File: src/rtl/sad_row_min_pkg.sv
// Shared types and constants for the SAD row-minimum stage.
// The comparator tree carries {sad, idx} pairs sized by SAD_W.
package sad_row_min_pkg;

  localparam int unsigned NUM_COLS  = 16;
  localparam int unsigned COL_IDX_W = 4;
  localparam int unsigned SAD_W     = 14;
  localparam int unsigned ROW_W     = 5;

  typedef struct packed {
    logic [SAD_W-1:0]     sad;
    logic [COL_IDX_W-1:0] idx;
  } cand_t;

  // All-ones SAD never wins the post processor's strict compare.
  localparam cand_t CAND_IDLE = '{sad: '1, idx: '0};

  typedef enum logic [1:0] {
    StIdle,
    StRun,
    StDrain,
    StDone
  } state_e;

endpackage

File: src/rtl/sad_row_min_if.sv
// Row input from the PE array and interim outputs toward the post processor.
interface sad_row_min_if #(
  parameter int unsigned SAD_BIT_WIDTH = 14
);

  logic                                                start;
  logic                                                sad_valid;
  logic [sad_row_min_pkg::NUM_COLS*SAD_BIT_WIDTH-1:0]  sad_in;
  logic [SAD_BIT_WIDTH-1:0]                            MSAD_interim;
  logic [sad_row_min_pkg::COL_IDX_W-1:0]               MSAD_index_interim;
  logic [sad_row_min_pkg::ROW_W-1:0]                   current_row;
  logic                                                en;
  logic                                                done;
  logic                                                err;

  modport master (
    output start, sad_valid, sad_in,
    input  MSAD_interim, MSAD_index_interim, current_row, en, done, err
  );

  modport slave (
    input  start, sad_valid, sad_in,
    output MSAD_interim, MSAD_index_interim, current_row, en, done, err
  );

endinterface

File: src/rtl/sad_min_node.sv
// One registered 2-input minimum; ties go to the left (lower column) operand.
// Loads the idle candidate when its inputs are not valid.
module sad_min_node
  import sad_row_min_pkg::*;
(
  input  logic  clk,
  input  logic  rst_n,
  input  logic  vld,
  input  cand_t a,
  input  cand_t b,
  output cand_t y
);

  cand_t y_d, y_q;

  always_comb begin
    y_d = CAND_IDLE;
    if (vld) begin
      y_d = (b.sad < a.sad) ? b : a;
    end
  end

  always_ff @(posedge clk or negedge rst_n) begin
    if (!rst_n) begin
      y_q <= CAND_IDLE;
    end else begin
      y_q <= y_d;
    end
  end

  assign y = y_q;

endmodule

File: src/rtl/sad_row_min.sv
// Reduces each 16-column SAD row to its minimum and column index through a
// 4-level registered tree, and sequences one search window per start.
module sad_row_min
  import sad_row_min_pkg::*;
#(
  parameter int unsigned SAD_BIT_WIDTH = SAD_W,
  parameter int unsigned NUM_ROWS      = 17
) (
  input  logic          clk,
  input  logic          rst_n,
  sad_row_min_if.slave  bus
);

  localparam logic [ROW_W-1:0] LAST_ROW = ROW_W'(NUM_ROWS - 1);

  state_e           state_q, state_d;
  logic [ROW_W-1:0] in_row_q, in_row_d;
  logic             err_q, err_d;
  logic             en_q, done_q;
  logic             accept;

  // vld_q[k] / tag_q[k] travel alongside tree level k+1.
  logic [3:0]       vld_q;
  logic [ROW_W-1:0] tag_q [4];

  cand_t leaf [NUM_COLS];
  cand_t lvl1 [8];
  cand_t lvl2 [4];
  cand_t lvl3 [2];
  cand_t lvl4;

  assign accept = (state_q == StRun) && bus.sad_valid;

  for (genvar c = 0; c < NUM_COLS; c++) begin : g_leaf
    assign leaf[c] = '{sad: bus.sad_in[c*SAD_BIT_WIDTH +: SAD_BIT_WIDTH],
                       idx: COL_IDX_W'(c)};
  end

  for (genvar i = 0; i < 8; i++) begin : g_l1
    sad_min_node u_node (
      .clk   (clk),
      .rst_n (rst_n),
      .vld   (accept),
      .a     (leaf[2*i]),
      .b     (leaf[2*i+1]),
      .y     (lvl1[i])
    );
  end

  for (genvar i = 0; i < 4; i++) begin : g_l2
    sad_min_node u_node (
      .clk   (clk),
      .rst_n (rst_n),
      .vld   (vld_q[0]),
      .a     (lvl1[2*i]),
      .b     (lvl1[2*i+1]),
      .y     (lvl2[i])
    );
  end

  for (genvar i = 0; i < 2; i++) begin : g_l3
    sad_min_node u_node (
      .clk   (clk),
      .rst_n (rst_n),
      .vld   (vld_q[1]),
      .a     (lvl2[2*i]),
      .b     (lvl2[2*i+1]),
      .y     (lvl3[i])
    );
  end

  sad_min_node u_l4 (
    .clk   (clk),
    .rst_n (rst_n),
    .vld   (vld_q[2]),
    .a     (lvl3[0]),
    .b     (lvl3[1]),
    .y     (lvl4)
  );

  // Tags only advance with valid data so current_row holds across gaps.
  always_ff @(posedge clk or negedge rst_n) begin
    if (!rst_n) begin
      vld_q <= '0;
      for (int k = 0; k < 4; k++) begin
        tag_q[k] <= '0;
      end
    end else begin
      vld_q <= {vld_q[2:0], accept};
      if (accept) begin
        tag_q[0] <= in_row_q;
      end
      for (int k = 1; k < 4; k++) begin
        if (vld_q[k-1]) begin
          tag_q[k] <= tag_q[k-1];
        end
      end
    end
  end

  always_comb begin
    state_d  = state_q;
    in_row_d = in_row_q;
    err_d    = err_q;
    unique case (state_q)
      StIdle: begin
        if (bus.start) begin
          state_d  = StRun;
          in_row_d = '0;
          err_d    = 1'b0;
        end
      end
      StRun: begin
        if (bus.start) begin
          err_d = 1'b1;
        end
        if (bus.sad_valid) begin
          if (in_row_q == LAST_ROW) begin
            state_d = StDrain;
          end else begin
            in_row_d = in_row_q + 1'b1;
          end
        end
      end
      StDrain: begin
        if (bus.start || bus.sad_valid) begin
          err_d = 1'b1;
        end
        if (vld_q[3] && (tag_q[3] == LAST_ROW)) begin
          state_d = StDone;
        end
      end
      StDone: begin
        if (bus.start) begin
          err_d = 1'b1;
        end
        state_d = StIdle;
      end
      default: state_d = StIdle;
    endcase
  end

  always_ff @(posedge clk or negedge rst_n) begin
    if (!rst_n) begin
      state_q  <= StIdle;
      in_row_q <= '0;
      err_q    <= 1'b0;
      en_q     <= 1'b0;
      done_q   <= 1'b0;
    end else begin
      state_q  <= state_d;
      in_row_q <= in_row_d;
      err_q    <= err_d;
      en_q     <= (state_d != StIdle);
      done_q   <= (state_d == StDone);
    end
  end

  assign bus.MSAD_interim       = lvl4.sad;
  assign bus.MSAD_index_interim = lvl4.idx;
  assign bus.current_row        = tag_q[3];
  assign bus.en                 = en_q;
  assign bus.done               = done_q;
  assign bus.err                = err_q;

endmodule

File: src/flat_wrapper.sv
// flat-port wrapper written by rule: the top's interface ports become plain ports
module sad_row_min_flat import sad_row_min_pkg::*;
#(
  parameter int unsigned SAD_BIT_WIDTH = SAD_W,
  parameter int unsigned NUM_ROWS      = 17
)
  (clk, rst_n, bus_start, bus_sad_valid, bus_sad_in, bus_MSAD_interim, bus_MSAD_index_interim, bus_current_row, bus_en, bus_done, bus_err);
  sad_row_min_if #(.SAD_BIT_WIDTH(SAD_BIT_WIDTH)) bus_i ();
  input  logic clk;
  input  logic rst_n;
  input wire logic [$bits(bus_i.start)-1:0] bus_start;
  input wire logic [$bits(bus_i.sad_valid)-1:0] bus_sad_valid;
  input wire logic [$bits(bus_i.sad_in)-1:0] bus_sad_in;
  output wire logic [$bits(bus_i.MSAD_interim)-1:0] bus_MSAD_interim;
  output wire logic [$bits(bus_i.MSAD_index_interim)-1:0] bus_MSAD_index_interim;
  output wire logic [$bits(bus_i.current_row)-1:0] bus_current_row;
  output wire logic [$bits(bus_i.en)-1:0] bus_en;
  output wire logic [$bits(bus_i.done)-1:0] bus_done;
  output wire logic [$bits(bus_i.err)-1:0] bus_err;
  assign bus_i.start = bus_start;
  assign bus_i.sad_valid = bus_sad_valid;
  assign bus_i.sad_in = bus_sad_in;
  assign bus_MSAD_interim = bus_i.MSAD_interim;
  assign bus_MSAD_index_interim = bus_i.MSAD_index_interim;
  assign bus_current_row = bus_i.current_row;
  assign bus_en = bus_i.en;
  assign bus_done = bus_i.done;
  assign bus_err = bus_i.err;
  sad_row_min #(.SAD_BIT_WIDTH(SAD_BIT_WIDTH), .NUM_ROWS(NUM_ROWS)) u_core (.clk(clk), .rst_n(rst_n), .bus(bus_i));
endmodule
File: config.mk
export PLATFORM = asap7
export DESIGN_NAME = sad_row_min_flat
export DESIGN_NICKNAME = d
export VERILOG_FILES = /design/src/rtl/sad_row_min_pkg.sv /design/src/rtl/sad_row_min_if.sv /design/src/rtl/sad_min_node.sv /design/src/rtl/sad_row_min.sv /design/src/flat_wrapper.sv
export SDC_FILE = /design/constraint.sdc
export NUM_CORES = 1
export LEC_CHECK = 0
export BUFFER_PORTS_ARGS = -buffer_cell BUFx2_ASAP7_75t_R
export CORE_AREA = 1.2 1.2 27.2 27.4
export CORNER = BC
export DETAILED_ROUTE_END_ITERATION = 10
export DIE_AREA = 0 0 28.4 28.6
export PLACE_DENSITY_LB_ADDON = 0.1
export SLEW_MARGIN = 20
export SYNTH_ARGS = -nofsm -noshare
export SYNTH_HDL_FRONTEND = slang
export SYNTH_HIERARCHICAL = 1
export SYNTH_MINIMUM_KEEP_SIZE = 0
export SYNTH_SLANG_ARGS = --single-unit
File: constraint.sdc
# times in ps, capacitances in fF
create_clock -name clk -period 488 [get_ports clk]
set_clock_uncertainty 5 [all_clocks]
set_input_delay 48.8 -clock clk [delete_from_list [all_inputs] [get_ports clk]]
set_output_delay 48.8 -clock clk [all_outputs]
set_load 2 [all_outputs]
==> results of run 1 <==
==> through the flow <==
step | area [sq um] | setup WS [ps] | instances | hold slack [ps] | power, mW
final | 407 | 137 | 3390 | 1.90 | 3.23
after global routing | 407 | 125 | 3390 | 0.508 | 3.34
after CTS | 407 | 150 | 3390 | 0.205 | 3.24
after detailed placement | 396 | 153 | 3311 | 33.5 | 2.56
after global placement | 396 | 156 | 3311 | 33.7 | 2.55
after floorplan | 384 | 246 | 2961 | 18.0 | 2.45
==> path summary, 6_finish.rpt <==
path / slack (ps) / depth (start not counted) / endpoint
min in group clk: 3 / 3 / u_core/g_l1[0].u_node/y[4]
setup / recovery: 137 / 6 / u_core/g_l1[0].u_node/y[9]
setup reg to reg: 137 / 6 / u_core/g_l1[0].u_node/y[9]
hold reg to reg: 28 / 1 / u_core/tag_q[6]
max in group asynchronous: 287 / 3 / u_core/g_l1[7].u_node/y[7]
hold / removal: 2 / 2 / u_core/g_l1[0].u_node/y[0]
==> report_power, final <==
part	internal [mW]	total [mW]	switching [mW]
clock	0.343	0.672	0.329
sequential	1.01	1.07	0.0638
combinational	0.578	1.48	0.904
==> layer usage <==
metal | wire, um | up-vias | track usage, %
M4 | 482 | 185 | 1.46
M1 | - | 9304 | -
M3 | 3470 | 1022 | 20.7
M7 | 0 | - | 0
M2 | 2670 | 13400 | 24.2
M5 | 218 | 0 | 2.09
M6 | 0 | 0 | 0
==> final cells by class <==
class / count / share of cell area, %
multi-input combinational: 1561 / 52.3
sequential: 304 / 28.3
inverter: 568 / 6.17
timing repair buffer: 319 / 5.83
tie: 368 / 3.96
tap: 241 / 1.73
clock buffer: 22 / 1.44
clock inverter: 7 / 0.201
==> critical path: cells and delay by family (launching register included) <==
| kind | cells | cell delay, ps |
|---|---|---|
| buffers and inverters | 2 | 93 |
| flip-flops | 1 | 68 |
| AND/OR/NAND/NOR | 2 | 61 |
| AO/OA/AOI/OAI | 2 | 41 |
==> logic make-up (layout without fill, tap and decap cells) <==
group	Yosys count	after routing	share of synthesized area (%)
flops	304	304	31.3
compound gates	859	859	38.4
simple gates	582	582	14.0
other cells	17	368	0.202
xor+xnor	105	105	4.80
buf+inv	728	916	10.9
fa+ha+maj	15	15	0.534
==> flip-flops by register name (all words and copies together), names as in the netlist <==
| register | cells |
|---|---|
| u_core/in_row_q | 5 |
| u_core/g_l3.u_node/y | 36 |
| u_core/state_q | 2 |
| u_core/g_l2.u_node/y | 72 |
| u_core/vld_q | 4 |
| u_core/bus.err | 1 |
| u_core/bus.en | 1 |
| u_core/u_l4/y | 18 |
| u_core/bus.current_row | 5 |
| u_core/tag_q | 15 |
| u_core/bus.done | 1 |
| u_core/g_l1.u_node/y | 144 |
==> cell usage after synthesis (16+ instances only) <==
| cell | number |
|---|---|
| OR2x2 | 107 |
| AO31x2 | 30 |
| BUFx2 | 113 |
| AND4x1 | 31 |
| BUFx6f | 45 |
| AO211x2 | 257 |
| AO22x1 | 45 |
| AOI21x1 | 35 |
| XNOR2x1 | 60 |
| OA211x2 | 75 |
| AO21x1 | 35 |
| NAND2x1 | 386 |
| OAI21x1 | 75 |
| XNOR2x2 | 30 |
| OA31x2 | 60 |
| AND3x1 | 21 |
| TIEHIx1 | 16 |
| INVx1 | 553 |
| AO32x1 | 16 |
| OR3x1 | 22 |
| DFFASRHQNx1 | 304 |
| OA21x2 | 154 |
==> run_results.csv, run 1 <==
group,metric,value,unit
run_status,status,"complete, no violations",
finish,drive_gt1_share,37.0,%
clock_tree,postCtsSetupRepairBufs,0,
clock_tree,cts_root_buffer,"BUFx8",
yosys,synth_cells,2610,
finish,final_common_cell,"INVx1",
die,core,672,sq um
yosys,synth.area.top_cells,"DFFASRHQNx1 31%, AO211x2 16%, NAND2x1 9.2%, INVx1 6.6%, OA21x2 4.3%",
placement,gp_congestion,0.577,
route,firstDrtPassIters,4,
critical_path,r2r_start,"u_core/state_q[0]",
power_and_ir_drop,p_per_area,7930,mW/mm^2
clock_tree,insertion_delay,67,ps
yosys,synth_top_cell_area_share,31.3,%
grt,grt_max_degree,72,
route,wl_per_cell,2.02,um
finish,seqCellArea,115,sq um
finish,layout.nets,3367,
clock_tree,clk_path_buf_depth,3,
finish,mostFrequentLayoutCells,"551 x INVx1, 386 x NAND2x1, 336 x TIEHIx1",
yosys,synth-seq-cells,304,
route,routed_wl,6.85,mm
clock_tree,path_clk_slew,17,ps
sta,layout_min_cycle_time,351,ps
clock_tree,cts_resized,0,
yosys,seq_area_frac_synth,31.3,%
die,start_util,54.9,%
power_and_ir_drop,leakagePower,206,nW
clock_tree,cts_buffers,17,
placement,dp_hpwl,5.37,mm
yosys,syn_area_per_cell,0.141,sq um
yosys,async_flop_share,100,%
hold_path,min_path_type,"in -> async",
sta,worst_slew_pin_slew,188,ps
yosys,ys_warn_count,48,
grt,track_usage,9.94,%
finish,area_growth,10.3,%
yosys,synth_cell_types,42,
critical_path,worstPathRequired,533,ps
die,die_area,812,sq um
sta,rsz0062_at_grt,"false",
sta,fin_crit_sh,71.9,%
sta,timing.final.max_slew_violations,0,
clock_tree,cts.hold.buffers_added,50,
die,die_h,28.6,um
critical_path,worstSetupPathType,"reg -> reg",
yosys,yosys.area.top_type,"DFFASRHQNx1",
critical_path,crit_fanout,38,
critical_path,startpoint,"u_core/state_q[0]",
grt,grt_pass1_vias,22800,
critical_path,slowest_delay,68,ps
clock_tree,cts_tree,"built",
yosys,netlist_area,369,sq um
sta,tns,0,ps
route,drc,0,
critical_path,crit_slowest_cell,"DFFASRHQNx1",
critical_path,startpoint_type,"register",
power_and_ir_drop,ir_worst_vdd,3.49,mV
flow_run,max_cap_violations,0,
grt,grt_pass1_wl,11.1,mm
finish,antenna_cells,0,
yosys,synth_ff_type,"DFFASRHQNx1",
finish,utilization,60.5,%
finish,nFillCells,3552,
critical_path,worstPathCellList,"INVx1 -> AND3x4 -> BUFx3 -> NAND2x1 -> AO211x2 -> OA31x2",
sta,hold_viol_final,0,
die,rows,96,
die,ios,254,
die,die_w,28.4,um
grt,grt_overflow_total,0,
clock_tree,cts.htree.levels,1,
sta,fmax,2.85,GHz
sta,slew_headroom,41.2,%
sta,final-setup-viol-count,0,
critical_path,cp.arrival,395,ps
route,viasPerCell,7.04,
critical_path,endpoint_kind,"register",
route,drt-initial-drc-count,696,
route,postRouteAntennaNets,0,
finish,multi_input_area,213,sq um
clock_tree,cts_sinks,304,
placement,io_buffers,253,
route,num_vias,23900,
No activity file was read; power rests on OpenSTA's default activity.
==> run 2, diff against run 1 <==
==> constraint.sdc (replaced) <==
# times in ps, capacitances in fF
create_clock -name clk -period 290 [get_ports clk]
set_clock_uncertainty 5 [all_clocks]
set_input_delay 29 -clock clk [delete_from_list [all_inputs] [get_ports clk]]
set_output_delay 29 -clock clk [all_outputs]
set_load 2 [all_outputs]
==> run 2 against run 1 <==
  * Register-to-register slack lost 130 ps
  * Combinational power grew 86%
  * Maximum frequency is 26% higher
  * Non-clock buffer count is 364 higher
  * Clock-buffer cell count grew 1
  * Worst setup slack got worse by 130 ps
  * Critical path type unchanged
  * Critical endpoint is now u_core/g_l1[4].u_node/y[14]
  * Largest cell class unchanged
==> run_results.csv, run 2 (synthesis results as in run 1) <==
group,metric,value,unit
run_status,status,"complete, no violations",
finish,drive_gt1_share,43.6,%
die,die_w,28.4,um
sta,fin_crit_sh,96.2,%
sta,hold_viol_final,0,
finish,final_common_cell,"BUFx2",
clock_tree,cts_root_buffer,"BUFx8",
critical_path,crit_fanout,25,
clock_tree,insertion_delay,69,ps
clock_tree,cts.htree.levels,1,
power_and_ir_drop,p_per_area,13200,mW/mm^2
route,drt-initial-drc-count,470,
die,rows,96,
finish,instances_no_fill,3757,
critical_path,cp.arrival,325,ps
power_and_ir_drop,leakagePower,228,nW
die,die_h,28.6,um
grt,grt_overflow_total,0,
grt,use_m4,1.61,%
grt,grt_pass1_wl,11.7,mm
clock_tree,cts_sinks,304,
route,viasPerCell,6.76,
sta,setup_slack,11.1,ps
route,postRouteAntennaNets,0,
placement,post-place-cells,3381,
critical_path,endpoint_kind,"register",
route,wl_per_cell,1.91,um
clock_tree,path_clk_slew,14,ps
critical_path,startpoint_type,"register",
clock_tree,cts_buffers,18,
die,core,672,sq um
finish,mostFrequentLayoutCells,"596 x BUFx2, 551 x INVx1, 386 x NAND2x1",
power_and_ir_drop,ir_worst_vdd,7.12,mV
critical_path,rr_worst_depth,7,
placement,dp_hpwl,5.58,mm
grt,track_usage,10.4,%
route,num_vias,25400,
route,wl_m3,3.71,mm
placement,dp_slack,36.7,ps
grt,use_m3,22.6,%
route,firstDrtPassIters,4,
placement,gp_congestion,0.574,
route,wl_m2,2.74,mm
grt,top_usage_layer,"M2",
flow_run,max_cap_violations,0,
clock_tree,cts_tree,"built",
clock_tree,clk_path_buf_depth,3,
sta,slew_headroom,56.7,%
grt,grt.m2_usage,24.5,%
sta,fmax,3.59,GHz
die,die_area,812,sq um
hold_path,min_path_cells,4,
route,drc,0,
grt,grt_max_degree,40,
sta,layout_min_cycle_time,279,ps
clock_tree,cts_resized,0,
route,routed_wl,7.16,mm
finish,layout.nets,3732,
sta,worst_slew_pin_slew,139,ps
hold_path,min_path_type,"in -> reg",
grt,grt_pass1_vias,24700,
sta,tns,0,ps
critical_path,r2r_setup_slack,11,ps
die,ios,254,
finish,antenna_cells,0,
critical_path,worstPathRequired,336,ps
placement,io_buffers,253,
finish,largest_reg_flops,144,
finish,area_growth,18.1,%
route,wl_m4,498,um
sta,rsz0062_at_grt,"false",
sta,final-setup-viol-count,0,
die,start_util,54.9,%
sta,timing.final.max_slew_violations,0,
critical_path,worstSetupPathType,"reg -> reg",
-- run 2: cell types whose count changed in the layout (fill, tap and decap cells not counted) --
cell | before | now
BUFx16f | 14 | 16
INVx5 | 1 | 3
INVx4 | 2 | 3
BUFx2 | 303 | 596
BUFx6f | 2 | 11
BUFx3 | 14 | 75
BUFx8 | 7 | 6
CKINVDCx5p33 | 1 | 0
BUFx12 | 1 | 2
-- run 2: final cells by class --
type / instances / area [sq um]
Sequential cell: 304 / 115
Multi-Input combinational cell: 1561 / 213
Fill cell: 3496 / 237
Tie cell: 368 / 16.1
Clock inverter: 9 / 0.787
Clock buffer: 23 / 6.47
Inverter: 568 / 25.1
Timing Repair Buffer: 683 / 51.8
Tap cell: 241 / 7.03
-- run 2: critical path, cell delays in order, from the launching register on --
cell	delay, ps
DFFASRHQNx1	43
INVx1	23
AND3x4	38
INVx1	56
OR2x2	26
AO211x2	16
OA21x2	16
BUFx2	13
-- run 2: what timing repair did --
action	CTS	global route
setup buffers	0	0
endpoints found under the setup margin	0	0
endpoints found under the hold margin	166	0
hold buffers	344	0
-- run 2: layer usage --
metal / part of all wire (%) / vias to the layer above
M1: - / 10000
M2: 38 / 14100
M3: 52 / 1086
M4: 7.0 / 184
M5: 3.0 / 0
M6: 0 / 0
M7: 0 / -
-- run 2: worst paths after layout --
kind / end / startpoint
min in group asynchronous: u_core/g_l1[1].u_node/y[9] / rst_n
min: u_core/g_l1[6].u_node/y[17] / bus_sad_in[195]
max in group asynchronous: u_core/g_l2[0].u_node/y[9] / rst_n
min reg2reg: u_core/tag_q[6] / u_core/tag_q[11]
max: u_core/g_l1[4].u_node/y[14] / u_core/state_q[0]
max reg2reg: u_core/g_l1[4].u_node/y[14] / u_core/state_q[0]
-- run 2: power by group --
group          internal, mW  switching (mW)  leakage, nW
combinational          1.16            1.59          183
clock                 0.646           0.572         7.02
sequential             1.70           0.100         37.3
-- run 2: metrics by stage --
stage | hold slack (ps) | area [sq um] | power (mW) | utilization [%]
after CTS | 0.190 | 435 | 5.78 | 64.8
after global routing | 0.868 | 435 | 5.96 | 64.8
after detailed placement | 34.4 | 403 | 4.43 | 60.0
final | 3.84 | 435 | 5.76 | 64.8
after global placement | 33.4 | 403 | 4.40 | 60.0
after floorplan | -1.79 | 384 | 4.13 | -
==> run 3, diff against run 2 <==
==> constraint.sdc (replaced) <==
# times in ps, capacitances in fF
create_clock -name clk -period 290 [get_ports clk]
set_clock_uncertainty 5 [all_clocks]
set_input_delay 14.5 -clock clk [delete_from_list [all_inputs] [get_ports clk]]
set_output_delay 14.5 -clock clk [all_outputs]
set_load 2 [all_outputs]
==> run 3 against run 2 <==
  * Sequential power about the same
  * Die area did not move
  * Largest power group unchanged
  * Sequential share of layout area decreased by 1.1 points
  * Design area up 4.3%
  * Global-route usage rose by 0.44 points
  * Worst hold slack lost 1.1 ps
  * The flow now finishes with violations (setup timing)
  * Via count increased by 4.7%
  * Critical endpoint is now u_core/g_l1[0].u_node/y[13]
  * Utilization grew 2.8 points
  * Total power increased by 2.0%
  * Register-to-register slack worse by 21 ps
  * Non-clock buffer count is 252 higher
  * Sequential cell count is the same
==> run_results.csv, run 3 (synthesis results as in run 1) <==
group,metric,value,unit
grt,grt_overflow_total,0,
placement,post_dp_cell_area,403,sq um
sta,slew_headroom,33.7,%
finish,largest_reg_flops,144,
clock_tree,postCtsSetupRepairBufs,0,
critical_path,crit_buf_inv,3,
sta,hold_viol_final,0,
finish,layout.nets,3984,
finish,final_common_cell,"BUFx2",
grt,grt_pass1_vias,25900,
clock_tree,insertion_delay,69,ps
hold_path,min_path_type,"in -> async",
die,die_area,812,sq um
flow_run,max_cap_violations,0,
critical_path,crit_family,"buffers and inverters",
power_and_ir_drop,ir_worst_vdd,7.18,mV
sta,worst_slew_pin_slew,212,ps
sta,layout_min_cycle_time,300,ps
route,routed_wl,7.41,mm
critical_path,rr_worst_depth,7,
sta,final-setup-viol-count,21,
grt,grt_max_degree,47,
power_and_ir_drop,power,5.88,mW
grt,grt_pass1_wl,12.2,mm
route,postRouteAntennaNets,0,
finish,mostFrequentLayoutCells,"853 x BUFx2, 551 x INVx1, 386 x NAND2x1",
run_status,status,"finished with violations",
die,core,672,sq um
placement,gp_congestion,0.573,
clock_tree,cts.htree.levels,1,
sta,hold_ws,2.74,ps
finish,fin_area,454,sq um
critical_path,worstPathRequired,336,ps
critical_path,worstPathCellList,"INVx1 -> AND3x4 -> INVx1 -> OR2x2 -> AO211x2 -> OA21x2 -> BUFx2",
die,die_w,28.4,um
sta,fin_crit_sh,103,%
route,num_vias,26600,
route,drt-initial-drc-count,492,
route,wl_per_cell,1.85,um
critical_path,endpoint_kind,"register",
clock_tree,cts_sinks,304,
clock_tree,cts_buffers,18,
die,start_util,54.9,%
sta,tns,-133,ps
clock_tree,path_clk_slew,15,ps
critical_path,crit_slowest_cell,"INVx1",
critical_path,cp_num_cells,7,
clock_tree,cts_root_buffer,"BUFx8",
die,rows,96,
die,ios,254,
placement,dp_slack,25.1,ps
finish,antenna_cells,0,
sta,timing.final.max_slew_violations,0,
sta,setup_slack,-9.55,ps
critical_path,slowest_delay,67,ps
grt,track_usage,10.9,%
clock_tree,cts_tree,"built",
placement,dp_hpwl,5.57,mm
critical_path,cp.arrival,346,ps
placement,io_buffers,253,
sta,fmax,3.34,GHz
route,viasPerCell,6.64,
critical_path,startpoint_type,"register",
power_and_ir_drop,p_per_area,12900,mW/mm^2
die,die_h,28.6,um
finish,drive_gt1_share,47.3,%
finish,area_growth,23.1,%
clock_tree,clk_path_buf_depth,3,
route,firstDrtPassIters,4,
power_and_ir_drop,leakagePower,240,nW
critical_path,worstSetupPathType,"reg -> reg",
route,drc,0,
sta,rsz0062_at_grt,"true",
run_status,violations,"setup timing",
critical_path,crit_fanout,28,
critical_path,crit_path_frequent_cell,"INVx1",
run 3: changes by cell type in the layout (fill, tap and decap cells not counted):
cell    previous run  this run
BUFx2            596       853
BUFx8              6         8
BUFx6f            11        13
BUFx3             75        70
INVx5              3         2
INVx4              3         2
INVx3              4         2
run 3: timing repair:
action                     CTS  global route
resized for setup            0             0
setup endpoints to repair    0            45
hold endpoints to repair   212             0
hold buffers               599             0
run 3: tightest hold or removal path: stages:
cell,delay (ps)
BUFx2,10
BUFx2,11
BUFx2,12
BUFx8,19
BUFx6f,26
run 3: worst paths after layout:
path,from,to,slack [ps]
max reg2reg,u_core/state_q[0],u_core/g_l1[0].u_node/y[13],-10
max,u_core/state_q[0],u_core/g_l1[0].u_node/y[13],-10
min in group clk,bus_sad_in[24],u_core/g_l1[0].u_node/y[14],5
max in group asynchronous,rst_n,u_core/g_l3[1].u_node/y[9],144
min,rst_n,u_core/g_l2[0].u_node/y[3],3
min reg2reg,u_core/tag_q[14],u_core/tag_q[9],30
run 3: per-stage QoR:
step           instances  util [%]
2_1_floorplan       2961         -
3_3_place_gp        3378      60.0
3_5_place_dp        3378      60.0
4_1_cts             4009      67.6
5_1_grt             4009      67.6
6_report            4009      67.6
run 3: report_power, final:
group	internal, mW	total (mW)	switching [mW]
Clock	0.677	1.24	0.559
Combinational	1.23	2.84	1.61
Sequential	1.70	1.80	0.0991
Total	3.61	5.88	2.27
run 3: metal layers:
layer,share of wire (%),wire [um],vias to the layer above,GRT usage [%]
M1,-,-,10500,-
M2,37,2770,14700,25.1
M3,53,3890,1187,23.9
M4,7.2,530,193,1.66
M5,3.0,222,0,2.18
M6,0,0,0,0
M7,0,0,-,0
run 3: cell type report:
cell class / count / area (sq um)
Multi-Input combinational cell: 1561 / 213
Clock inverter: 5 / 0.452
Inverter: 568 / 25.1
Timing Repair Buffer: 935 / 70.2
Fill cell: 3375 / 218
Tap cell: 241 / 7.03
Sequential cell: 304 / 115
Tie cell: 368 / 16.1
Clock buffer: 27 / 6.97
